[config.mk]
export PLATFORM = ihp-sg13g2
export DESIGN_NAME = ap_txn_profiler
export DESIGN_NICKNAME = d
export VERILOG_FILES = /design/src/rtl/ap_txn_profiler.sv
export SDC_FILE = /design/constraint.sdc
export NUM_CORES = 1
export LEC_CHECK = 0
export BUFFER_PORTS_ARGS = -buffer_cell sg13g2_buf_2
export CORE_MARGIN = 24
export CORE_UTILIZATION = 50
export CTS_CLUSTER_DIAMETER = 200
export DETAILED_ROUTE_END_ITERATION = 8
export GPL_ROUTABILITY_DRIVEN = 0
export PLACE_DENSITY_LB_ADDON = 0.25
export SLEW_MARGIN = 40
export SYNTH_ARGS = -nofsm -noshare
export SYNTH_HDL_FRONTEND = slang
export SYNTH_SLANG_ARGS = --single-unit
[constraint.sdc]
create_clock -name clock -period 2.1 [get_ports clock]
set_clock_uncertainty 0.1 [all_clocks]
set_input_delay 0.315 -clock clock [delete_from_list [all_inputs] [get_ports clock]]
set_output_delay 0.315 -clock clock [all_outputs]
set_load 0.005 [all_outputs]
[src/rtl/ap_txn_profiler.sv]
// ---------------------------------------------------------------------------
// ap_txn_profiler
//
// Watches the ap_start / ap_ready / ap_done handshake of an HLS-style kernel
// and measures three numbers for every transaction:
//   latency    - cycles from the start cycle up to and including the done cycle
//   interval   - cycles from the start cycle up to and including the first
//                ap_ready cycle (equal to latency when ap_ready never arrives)
//   iter_count - number of pipelined-loop iteration starts seen in between
// Each finished transaction is tagged with a running transaction id and
// queued in a small first-word-fall-through record FIFO. A record that finds
// the FIFO full (with no simultaneous pop) is thrown away and counted.
//
// Ports
//   clock        rising-edge clock for all state
//   reset        synchronous, active-high reset
//   ap_start     observed kernel ap_start
//   ap_ready     observed kernel ap_ready
//   ap_done      observed kernel ap_done
//   iter_enable  one-cycle pulse per loop iteration start
//   rec_valid    a record is available at the FIFO head
//   rec_ready    downstream accepts the head record
//   rec_data     {txn_id, latency, interval, iter_count}, txn_id in the MSBs
//   busy         a transaction is in progress
//   drop_cnt     saturating count of records lost to a full FIFO
// ---------------------------------------------------------------------------
module ap_txn_profiler #(
    parameter int CNT_W = 32,
    parameter int ID_W  = 16,
    parameter int DEPTH = 4
) (
    input  logic                      clock,
    input  logic                      reset,
    input  logic                      ap_start,
    input  logic                      ap_ready,
    input  logic                      ap_done,
    input  logic                      iter_enable,
    output logic                      rec_valid,
    input  logic                      rec_ready,
    output logic [ID_W+3*CNT_W-1:0]   rec_data,
    output logic                      busy,
    output logic [15:0]               drop_cnt
);

    localparam int REC_W = ID_W + 3 * CNT_W;
    localparam int AW    = $clog2(DEPTH);

    localparam logic [CNT_W-1:0] CNT_MAX = '1;
    localparam logic [CNT_W-1:0] CNT_ONE = {{(CNT_W-1){1'b0}}, 1'b1};
    localparam logic [ID_W-1:0]  ID_ONE  = {{(ID_W-1){1'b0}}, 1'b1};
    localparam logic [AW:0]      PTR_ONE = {{AW{1'b0}}, 1'b1};
    localparam logic [15:0]      DROP_MAX = 16'hFFFF;

    typedef enum logic {
        IDLE = 1'b0,
        RUN  = 1'b1
    } state_t;

    state_t             state;
    state_t             stateNext;

    logic [CNT_W-1:0]   latency;
    logic [CNT_W-1:0]   interval;
    logic [CNT_W-1:0]   iterCount;
    logic               readySeen;

    logic [CNT_W-1:0]   latencyNext;
    logic [CNT_W-1:0]   intervalNext;
    logic [CNT_W-1:0]   iterCountNext;
    logic               readySeenNext;
    logic               txnDone;

    logic [ID_W-1:0]    txnId;
    logic [REC_W-1:0]   newRecord;

    logic [REC_W-1:0]   mem [DEPTH];
    logic [AW:0]        wrPtr;
    logic [AW:0]        rdPtr;
    logic               fifoEmpty;
    logic               fifoFull;
    logic               pop;
    logic               pushAccept;
    logic               pushDrop;

    // Counters saturate instead of wrapping so that a pathologically long
    // transaction shows up as "at least this many" rather than a small number.
    function automatic logic [CNT_W-1:0] satInc(input logic [CNT_W-1:0] value);
        return (value == CNT_MAX) ? value : value + CNT_ONE;
    endfunction

    // State register for the IDLE/RUN transaction tracker. Reset wins over
    // every handshake input in the same cycle.
    always_ff @(posedge clock) begin
        if (reset) begin
            state <= IDLE;
        end else begin
            state <= stateNext;
        end
    end

    // Next-state and next-counter logic. In IDLE a start loads fresh counter
    // values that already include the start cycle; a done in that same cycle
    // completes a one-cycle transaction without ever entering RUN. In RUN the
    // counters advance every cycle, interval freezing once ap_ready has been
    // counted. The counter values handed to the record are the *next* values,
    // so the done cycle itself is always included.
    always_comb begin
        stateNext     = state;
        latencyNext   = latency;
        intervalNext  = interval;
        iterCountNext = iterCount;
        readySeenNext = readySeen;
        txnDone       = 1'b0;

        case (state)
            IDLE: begin
                if (ap_start) begin
                    latencyNext   = CNT_ONE;
                    intervalNext  = CNT_ONE;
                    iterCountNext = {{(CNT_W-1){1'b0}}, iter_enable};
                    readySeenNext = ap_ready;
                    if (ap_done) begin
                        txnDone = 1'b1;
                    end else begin
                        stateNext = RUN;
                    end
                end
            end

            RUN: begin
                latencyNext = satInc(latency);
                if (!readySeen) begin
                    intervalNext = satInc(interval);
                end
                if (ap_ready) begin
                    readySeenNext = 1'b1;
                end
                if (iter_enable) begin
                    iterCountNext = satInc(iterCount);
                end
                if (ap_done) begin
                    txnDone   = 1'b1;
                    stateNext = IDLE;
                end
            end

            default: begin
                stateNext = IDLE;
            end
        endcase
    end

    assign newRecord = {txnId, latencyNext, intervalNext, iterCountNext};

    // Measurement counters. They simply follow the next-value logic; their
    // contents in IDLE are don't-care because a new start reloads them.
    always_ff @(posedge clock) begin
        if (reset) begin
            latency   <= '0;
            interval  <= '0;
            iterCount <= '0;
            readySeen <= 1'b0;
        end else begin
            latency   <= latencyNext;
            interval  <= intervalNext;
            iterCount <= iterCountNext;
            readySeen <= readySeenNext;
        end
    end

    // Transaction id advances on every completed transaction, whether its
    // record made it into the FIFO or was dropped, so gaps in the id sequence
    // seen downstream reveal exactly which transactions were lost.
    always_ff @(posedge clock) begin
        if (reset) begin
            txnId <= '0;
        end else if (txnDone) begin
            txnId <= txnId + ID_ONE;
        end
    end

    // FIFO bookkeeping. Pointers carry one extra wrap bit so that full and
    // empty can be told apart without a separate occupancy counter. A push
    // into a full FIFO is still accepted when the head is popped in the same
    // cycle, because the slot being vacated is the one the write lands in.
    assign fifoEmpty  = (wrPtr == rdPtr);
    assign fifoFull   = (wrPtr[AW] != rdPtr[AW]) && (wrPtr[AW-1:0] == rdPtr[AW-1:0]);
    assign pop        = rec_valid && rec_ready;
    assign pushAccept = txnDone && (!fifoFull || pop);
    assign pushDrop   = txnDone && fifoFull && !pop;

    // Read and write pointers.
    always_ff @(posedge clock) begin
        if (reset) begin
            wrPtr <= '0;
            rdPtr <= '0;
        end else begin
            if (pushAccept) begin
                wrPtr <= wrPtr + PTR_ONE;
            end
            if (pop) begin
                rdPtr <= rdPtr + PTR_ONE;
            end
        end
    end

    // Record storage. No reset is needed because a slot is only ever read
    // after it has been written, and the output is forced to zero when empty.
    always_ff @(posedge clock) begin
        if (pushAccept) begin
            mem[wrPtr[AW-1:0]] <= newRecord;
        end
    end

    // Saturating drop counter for records that had nowhere to go.
    always_ff @(posedge clock) begin
        if (reset) begin
            drop_cnt <= '0;
        end else if (pushDrop && (drop_cnt != DROP_MAX)) begin
            drop_cnt <= drop_cnt + 16'd1;
        end
    end

    // Outputs. The head record is presented straight from storage, so it
    // cannot change while it waits for rec_ready; a push into an empty FIFO
    // only becomes visible once the write pointer has moved.
    assign rec_valid = !fifoEmpty;
    assign rec_data  = fifoEmpty ? '0 : mem[rdPtr[AW-1:0]];
    assign busy      = (state == RUN);

endmodule
==> impl_metrics.py, run 1 <==
metrics = {
    "status": {
        "run_status": "finished, violations left",
        "failed_checks": "fanout limit",
    },
    "final_layout": {
        "fillerInstances": 5416,
        "antennaDiodeCount": 0,
        "fin_nets": 3798,
        "finish.instance_area_um2": 64000,
        "layout-area-overhead-vs-synth_pct": 16.8,
        "multi_input_comb_area_um2": 22000,
        "fraction_of_layout_instances_using_a_drive_strength_above_1_pct": 9.38,
        "seq_area_um2": 28700,
    },
    "die": {
        "die_height_um": 379,
        "placementRows": 86,
        "floorplan.initialDensity_pct": 51.0,
        "dieArea_um2": 144000,
        "die_w_um": 379,
        "floorplan.tapcells": 0,
        "io-pin-count": 137,
        "floorplan.core_area_um2": 108000,
    },
    "clock_tree": {
        "root_buffer": "buf_16",
        "htree_num_levels": 4,
        "path_clk_slew_ns": 0.02,
        "tritoncts": "built",
        "clock_latency_ns": 0.34,
        "cts.sinks": 586,
        "cts_made_buffers": 91,
        "maximum_root_to_sink_buffer_count": 3,
    },
    "pwr": {
        "power.net_switching_w": 0.00470,
        "power_frac_clock_pct": 35.8,
        "comb_power_share_pct": 8.6,
        "vdd_ir_drop_max_mv": 9.86,
        "power-per-cell-area_nw_per_um2": 445,
        "sequentialPowerShare_pct": 55.6,
        "leakage_nw": 3100,
        "netSwitchingFraction_pct": 16.5,
        "power.internal_w": 0.0238,
    },
    "yosys": {
        "dominant_synthesized_flop_cell": "dfrbpq_1",
        "synthesis.area_per_instance_um2": 18.1,
        "synthesis.instances": 3023,
        "synth_sequential_area_ratio_pct": 52.4,
        "synthDistinctLibCells": 37,
        "synthesis.area_um2": 54800,
        "synth.ff_latch_count": 586,
        "yosysWarningCount": 1,
    },
    "setup_path": {
        "worst_ep_required_time_ns": 2.20,
        "critPathArrivalTime_ns": 2.10,
        "timing.critical_path.from_type": "flip-flop",
        "critical_path.cell_chain": "and4_1 -> nand3_1 -> buf_1 -> nor3_1 -> buf_1 -> nand4_1 -> a21oi_1 -> o21ai_1",
        "critical_path_class": "flip-flop to flip-flop",
        "worst_path_largest_cell_delay_ns": 0.28,
        "crit_path_max_fanout": 8,
        "worst_setup_path_end_kind": "flip-flop",
        "worst_path_most_repeated_cell": "buf_1",
        "crit_path_top_delay_cell": "a21oi_1",
    },
    "sta": {
        "rsz0062_at_grt": "no",
        "period_share_pct": 95.0,
        "final_critical_path_setup_slack_ns": 0.105,
        "post-route-min-period_ns": 1.99,
        "tightestPinTransition_ns": 0.575,
        "slew_violations": 0,
        "fanout_violations": 1,
        "maxClockFrequency_mhz": 501,
        "report.final.hold_viol_count": 0,
        "finalSetupViolCount": 0,
        "totalNegativeSetupSlack_ns": 0,
        "max_slew_margin_pct": 77.1,
    },
    "grt": {
        "grt_max_degree": 17,
        "grt_first_pass_wirelength_um": 172000,
        "first_global_vias": 23600,
        "groute.usage.overall_pct": 10.2,
        "antenna_found_initial": 0,
        "grt_remaining_overflow": 0,
    },
    "place": {
        "dpl_cell_area_um2": 59500,
        "buffer_ports.inserted": 136,
        "preCtsSetupSlack_ns": -0.0520,
        "hpwlAfterDp_um": 88600,
    },
    "route": {
        "drt_iter0_markers": 1173,
        "antenna_violating_nets_remaining": 0,
        "drc_violation_count_after_routing": 0,
        "drt_pass1_iterations": 5,
        "via_count": 23200,
        "post_drt_wl_per_cell_um": 29.9,
        "postRouteWirelength_um": 114000,
        "route.detailed.vias_per_inst": 6.11,
    },
    "min_path": {
        "holdCritPathClass": "primary input to flip-flop",
    },
    "flow_run": {
        "drv.max_cap_violation_count": 0,
    },
}
-- worst max-delay path, delay by kind of cell, from the launching register on --
kind                   cells  cell delay [ns]
AOI/OAI and AO/OA          2             0.41
buffers and inverters      2             0.40
DFF                        1             0.27
and+or+nand+nor            4             0.68
-- synth_stat cells (all sizes together) (60+ instances only) --
library cell | number | area share [%]
dfrbpq | 586 | 52
o21ai | 436 | 7.2
nand2 | 425 | 5.6
buf | 423 | 7.1
nor2 | 175 | 2.3
a21oi | 162 | 2.8
and2 | 143 | 2.4
mux4 | 112 | 7.8
mux2 | 93 | 3.1
nand3 | 78 | 1.3
nor3 | 63 | 1.1
nand4 | 60 | 1.2
-- stage by stage --
| step | instances | hold slack (ns) | utilization (%) | power, W |
|---|---|---|---|---|
| final | 3796 | 0.0666 | 59.5 | 0.0285 |
| after global routing | 3796 | 0.0306 | 59.5 | 0.0291 |
| after CTS | 3792 | 0.0191 | 59.5 | 0.0285 |
| after detailed placement | 3694 | 0.176 | 55.3 | 0.0184 |
| after global placement | 3694 | 0.171 | 55.3 | 0.0183 |
| after floorplan | 3608 | 0.162 | - | 0.0177 |
-- layout by cell type (no fill, tap or decap), types with 5 or more instances in the layout --
master      n
a22oi_1    21
a21oi_2     7
nand4_1    60
and4_1     31
inv_1      30
mux2_1     92
o21ai_1   436
buf_1     284
nor2b_1    12
or2_1      16
nor4_2      9
a21o_1     39
nand2_1   422
buf_2     197
nor2_1    173
buf_8       9
nand3_1    78
xor2_1     28
and3_1     20
mux4_1    112
tiehi     586
buf_4      23
dfrbpq_1  586
nor3_1     58
nor4_1     18
buf_16     98
and2_1    143
nand2b_1   18
nor3_2      5
xnor2_1    12
a21oi_1   155
-- power by group through the flow --
stage,Clock [W],Sequential [W],Combinational [W]
after floorplan,0,0.0159,0.00184
after global placement,0,0.0160,0.00237
after detailed placement,0,0.0160,0.00240
after CTS,0.0102,0.0158,0.00242
after global routing,0.0106,0.0159,0.00263
final,0.0102,0.0158,0.00245
-- per-layer routing --
metal	up-vias	part of all wire (%)	routed length, um	GRT usage, %
Metal5	-	0.015	17	0
Metal4	2	3.5	3930	0.349
Metal3	539	46	52100	17.0
Metal2	10700	51	57500	24.1
Metal1	11900	-	-	-
-- worst paths after layout --
path,cells after the start,slack [ns],endpoint,start
setup / recovery,8,0.11,mem[0][86],latency[0]
hold / removal,2,0.07,busy,ap_done
setup reg to reg,8,0.11,mem[0][86],latency[0]
hold reg to reg,2,0.18,mem[1][0],mem[1][0]
-- kinds of logic after synthesis --
kind of cell    Yosys count  synth area share [%]
xor+xnor                 40                  1.06
simple gates           1077                  16.9
flops                   586                  52.4
buf+inv                 453                  7.39
mux                     205                  10.9
compound gates          661                  11.4
other cells               1                0.0132
-- layout make-up --
type                    count  share of cell area, %
repair buffers            513                   6.87
multi-input cells        1983                   34.4
flip-flops and latches    586                   44.9
clock buffers              98                   6.95
inverters                  30                  0.255
tie cells                 586                   6.64
-- state kept, by name (all words and copies together), names as in the netlist, named ones only --
signal / flops
iterCount: 32
wrPtr: 3
rdPtr: 3
txnId: 16
interval: 32
latency: 32
readySeen: 1
mem: 448
busy: 1
drop_cnt: 16
-- timing repair --
item                                    CTS  global route
endpoints found under the setup margin   24           105
resized for setup                         4            10
setup buffers                             0             4
pin swaps                                 0             3
hold buffers                              0             0
(Power assumes the default switching activity.)
==> run 2, diff against run 1 <==
--- a/config.mk
+++ b/config.mk
@@ -7,4 +7,5 @@
 export LEC_CHECK = 0
 export BUFFER_PORTS_ARGS = -buffer_cell sg13g2_buf_2
+export CAP_MARGIN = 10
 export CORE_MARGIN = 24
 export CORE_UTILIZATION = 50
==> constraint.sdc (replaced) <==
create_clock -name clock -period 2.3 [get_ports clock]
set_clock_uncertainty 0.1 [all_clocks]
set_input_delay 0.345 -clock clock [delete_from_list [all_inputs] [get_ports clock]]
set_output_delay 0.345 -clock clock [all_outputs]
set_load 0.02 [all_outputs]
==> impl_metrics.py, run 2 (synthesis gave the netlist of run 1 again) <==
metrics = {
    "clock_tree": {
        "path_clk_slew_ns": 0.03,
        "postCtsHoldBufs": 0,
        "maximum_root_to_sink_buffer_count": 3,
        "root_buffer": "buf_16",
        "cts.repair.resized": 0,
        "cts_setup_buffers": 0,
        "cts_made_buffers": 91,
        "clock_latency_ns": 0.34,
        "cts.sinks": 586,
        "tritoncts": "built",
        "htree_num_levels": 4,
    },
    "sta": {
        "tightestPinTransition_ns": 0.556,
        "slew_violations": 0,
        "post-route-min-period_ns": 2.16,
        "totalNegativeSetupSlack_ns": 0,
        "final_critical_path_setup_slack_ns": 0.136,
        "maxClockFrequency_mhz": 462,
        "period_share_pct": 94.1,
        "finalSetupViolCount": 0,
        "report.final.hold_viol_count": 0,
        "fanout_violations": 1,
        "rsz0062_at_grt": "no",
        "max_slew_margin_pct": 77.8,
    },
    "route": {
        "postRouteWirelength_um": 111000,
        "drt_iter0_markers": 1133,
        "via_count": 23000,
        "antenna_violating_nets_remaining": 0,
        "route.detailed.vias_per_inst": 6.13,
        "drt_pass1_iterations": 5,
        "post_drt_wl_per_cell_um": 29.5,
        "drc_violation_count_after_routing": 0,
    },
    "setup_path": {
        "worst_setup_path_end_kind": "flip-flop",
        "critPathArrivalTime_ns": 2.27,
        "critical_path.cell_chain": "and4_1 -> nand3_1 -> nor3_1 -> buf_1 -> a21oi_1 -> nor3_1 -> buf_1 -> a21oi_1",
        "timing.critical_path.from_type": "flip-flop",
        "worst_ep_required_time_ns": 2.40,
        "crit_path_top_delay_cell": "nand3_1",
        "critical_path_class": "flip-flop to flip-flop",
        "crit_path_max_fanout": 8,
        "worst_path_largest_cell_delay_ns": 0.33,
    },
    "die": {
        "io-pin-count": 137,
        "placementRows": 86,
        "die_w_um": 379,
        "floorplan.initialDensity_pct": 51.0,
        "dieArea_um2": 144000,
        "die_height_um": 379,
        "floorplan.core_area_um2": 108000,
        "floorplan.tapcells": 0,
    },
    "status": {
        "run_status": "finished, violations left",
        "failed_checks": "fanout limit",
    },
    "final_layout": {
        "layout-area-overhead-vs-synth_pct": 16.1,
        "largest_reg_flops": 448,
        "fraction_of_layout_instances_using_a_drive_strength_above_1_pct": 8.51,
        "final_cell_mix": "586 x tiehi, 585 x dfrbpq_1, 436 x o21ai_1, 424 x nand2_1, 279 x buf_1",
        "finish.instance_area_um2": 63600,
        "final_cell_count_no_fill": 3759,
        "mostFrequentLayoutCell": "tiehi",
        "finish.utilization_pct": 59.1,
        "antennaDiodeCount": 0,
        "fin_nets": 3761,
    },
    "flow_run": {
        "drv.max_cap_violation_count": 0,
    },
    "place": {
        "hpwlAfterDp_um": 85500,
        "buffer_ports.inserted": 136,
        "preCtsSetupSlack_ns": 0.186,
        "dpl_cell_area_um2": 59100,
        "placed_cells_incl_taps": 3661,
    },
    "grt": {
        "grt_first_pass_wirelength_um": 170000,
        "grt_remaining_overflow": 0,
        "antenna_found_initial": 0,
        "groute.usage.overall_pct": 9.95,
        "first_global_vias": 23800,
        "grt_max_degree": 17,
    },
    "min_path": {
        "holdCritPathClass": "primary input to flip-flop",
    },
    "pwr": {
        "vdd_ir_drop_max_mv": 8.02,
        "power-per-cell-area_nw_per_um2": 409,
        "leakage_nw": 3120,
    },
}
[run 2: cell count changes in the layout (fill, tap and decap cells not counted), sizes merged]
cell | previous run | this run
buf | 611 | 574
[run 2: through the flow]
stage | hold WS (ns) | total power (W)
floorplan | 0.162 | 0.0162
global placement | 0.170 | 0.0168
detailed placement | 0.176 | 0.0168
CTS | 0.0502 | 0.0261
global route | 0.0230 | 0.0266
finish | 0.0779 | 0.0260
[run 2: per-layer routing]
metal | global-route usage [%] | wire length, um | share of wire [%] | vias to the layer above
Metal5 | 0 | 138 | 0.12 | -
Metal3 | 16.7 | 51200 | 46 | 500
Metal2 | 23.5 | 56200 | 51 | 10700
Metal4 | 0.252 | 3250 | 2.9 | 15
Metal1 | - | - | - | 11800
[run 2: final timing paths]
check	startpoint	end	slack (ns)	cells past startpoint
hold reg to reg	mem[1][80]	mem[1][80]	0.18	2
hold / removal	ap_done	busy	0.08	2
setup / recovery	latency[0]	mem[0][81]	0.14	8
setup reg to reg	latency[0]	mem[0][81]	0.14	8
[run 2: layout make-up]
| class | count | area, um2 |
|---|---|---|
| Clock buffer | 98 | 4450 |
| Sequential cell | 586 | 28700 |
| Inverter | 30 | 163 |
| Fill cell | 5412 | 43900 |
| Tie cell | 586 | 4250 |
| Multi-Input combinational cell | 1983 | 22000 |
| Timing Repair Buffer | 476 | 3990 |
[run 2: critical path: cells and delay by family, from the launching register on]
family	cells	cell delay, ns
AO/OA/AOI/OAI	2	0.20
buffers and inverters	2	0.41
flip-flops	1	0.25
AND/OR/NAND/NOR	4	1.06
[run 2: power breakdown]
group | switching, W | internal [W]
logic | 0.00104 | 0.00119
clock network | 0.00312 | 0.00618
registers | 0.000155 | 0.0143
==> run 3, diff against run 2 <==
clock period = 2.65 ns   (was 2.3 ns; I/O delays follow)
==> impl_metrics.py, run 3 (synthesis gave the netlist of run 1 again) <==
metrics = {
    "route": {
        "antenna_violating_nets_remaining": 0,
        "drc_violation_count_after_routing": 0,
        "routedLengthmetal2_um": 55200,
        "via_count": 23000,
        "postRouteWirelength_um": 111000,
        "route.detailed.vias_per_inst": 6.16,
        "drt_pass1_iterations": 5,
        "metal4_wirelength_um": 3030,
        "post_drt_wl_per_cell_um": 29.6,
        "routed-wl-metal3_um": 52300,
        "drt_iter0_markers": 1083,
    },
    "die": {
        "die_height_um": 379,
        "dieArea_um2": 144000,
        "placementRows": 86,
        "floorplan.core_area_um2": 108000,
        "io-pin-count": 137,
        "floorplan.tapcells": 0,
        "die_w_um": 379,
        "floorplan.initialDensity_pct": 51.0,
    },
    "sta": {
        "report.final.hold_viol_count": 0,
        "maxClockFrequency_mhz": 440,
        "finalSetupViolCount": 0,
        "fanout_violations": 1,
        "rsz0062_at_grt": "no",
        "totalNegativeSetupSlack_ns": 0,
        "slew_violations": 0,
        "post-route-min-period_ns": 2.27,
        "max_slew_margin_pct": 77.4,
        "tightestPinTransition_ns": 0.566,
        "period_share_pct": 85.8,
    },
    "clock_tree": {
        "htree_num_levels": 4,
        "tritoncts": "built",
        "postCtsHoldBufs": 0,
        "path_clk_slew_ns": 0.02,
        "cts_setup_buffers": 0,
        "cts.repair.resized": 0,
        "cts.sinks": 586,
        "root_buffer": "buf_16",
        "clock_latency_ns": 0.34,
        "cts_made_buffers": 91,
        "maximum_root_to_sink_buffer_count": 3,
    },
    "place": {
        "buffer_ports.inserted": 136,
        "hpwlAfterDp_um": 86400,
        "placed_cells_incl_taps": 3638,
    },
    "grt": {
        "first_global_vias": 23700,
        "grt_first_pass_wirelength_um": 169000,
        "grt_max_degree": 17,
        "grt_remaining_overflow": 0,
        "groute.usage.overall_pct": 9.86,
        "antenna_found_initial": 0,
    },
    "pwr": {
        "leakage_nw": 3120,
        "p_total_w": 0.0225,
        "vdd_ir_drop_max_mv": 12.7,
        "power-per-cell-area_nw_per_um2": 356,
    },
    "final_layout": {
        "final_cell_mix": "586 x dfrbpq_1, 586 x tiehi, 436 x o21ai_1, 424 x nand2_1, 267 x buf_1",
        "antennaDiodeCount": 0,
        "finish.utilization_pct": 58.9,
        "fraction_of_layout_instances_using_a_drive_strength_above_1_pct": 8.24,
        "largest_reg_flops": 448,
        "fin_nets": 3738,
        "layout-area-overhead-vs-synth_pct": 15.6,
        "final_cell_count_no_fill": 3736,
    },
    "min_path": {
        "whs_path_depth": 2,
        "holdCritPathClass": "primary input to flip-flop",
    },
    "setup_path": {
        "critPathArrivalTime_ns": 2.36,
        "critical_path_class": "flip-flop to flip-flop",
        "worst_ep_required_time_ns": 2.74,
        "crit_path_max_fanout": 8,
        "worst_setup_path_end_kind": "flip-flop",
        "timing.critical_path.from_type": "flip-flop",
        "timing.reg2reg.worst_path_depth": 7,
    },
    "status": {
        "run_status": "finished, violations left",
        "failed_checks": "fanout limit",
    },
    "flow_run": {
        "drv.max_cap_violation_count": 0,
    },
}
==> run 3: path summary, 6_finish.rpt <==
kind | start | end | slack, ns
setup / recovery | latency[0] | mem[3][81] | 0.38
hold / removal | reset | drop_cnt[11] | 0.15
setup reg to reg | latency[0] | mem[3][81] | 0.38
hold reg to reg | mem[1][66] | mem[1][66] | 0.18
==> run 3: critical path, stage by stage, from the launching register on <==
cell and delay (ns):
dfrbpq_1 0.25, and4_1 0.27, nand3_1 0.36, nor3_1 0.20, buf_1 0.24, a21oi_1 0.12, nor3_1 0.42, a21oi_1 0.15
==> run 3: through the flow <==
step	setup WS, ns	hold slack [ns]	cell area, um2
4_1_cts	0.290	0.0762	63300
3_5_place_dp	0.341	0.175	58900
6_report	0.376	0.149	63300
3_3_place_gp	0.431	0.171	58900
5_1_grt	0.179	0.0731	63300
2_1_floorplan	0.888	0.162	59000
==> run 3: where the power goes <==
| part | internal [W] | switching [W] |
|---|---|---|
| clock network | 0.00537 | 0.00269 |
| logic | 0.00101 | 0.000894 |
| registers | 0.0124 | 0.000137 |
==> run 3: per-layer routing <==
metal / GRT usage (%) / part of all wire, %
Metal4: 0.147 / 2.7
Metal3: 17.0 / 47
Metal5: 0 / 0.00090
Metal2: 22.9 / 50
==> run 3: layout make-up <==
class | count | area [um2]
fill | 5471 | 44200
sequential | 586 | 28700
multi-input combinational | 1983 | 22000
clock buffer | 98 | 4450
tie | 586 | 4250
timing repair buffer | 453 | 3760
inverter | 30 | 163
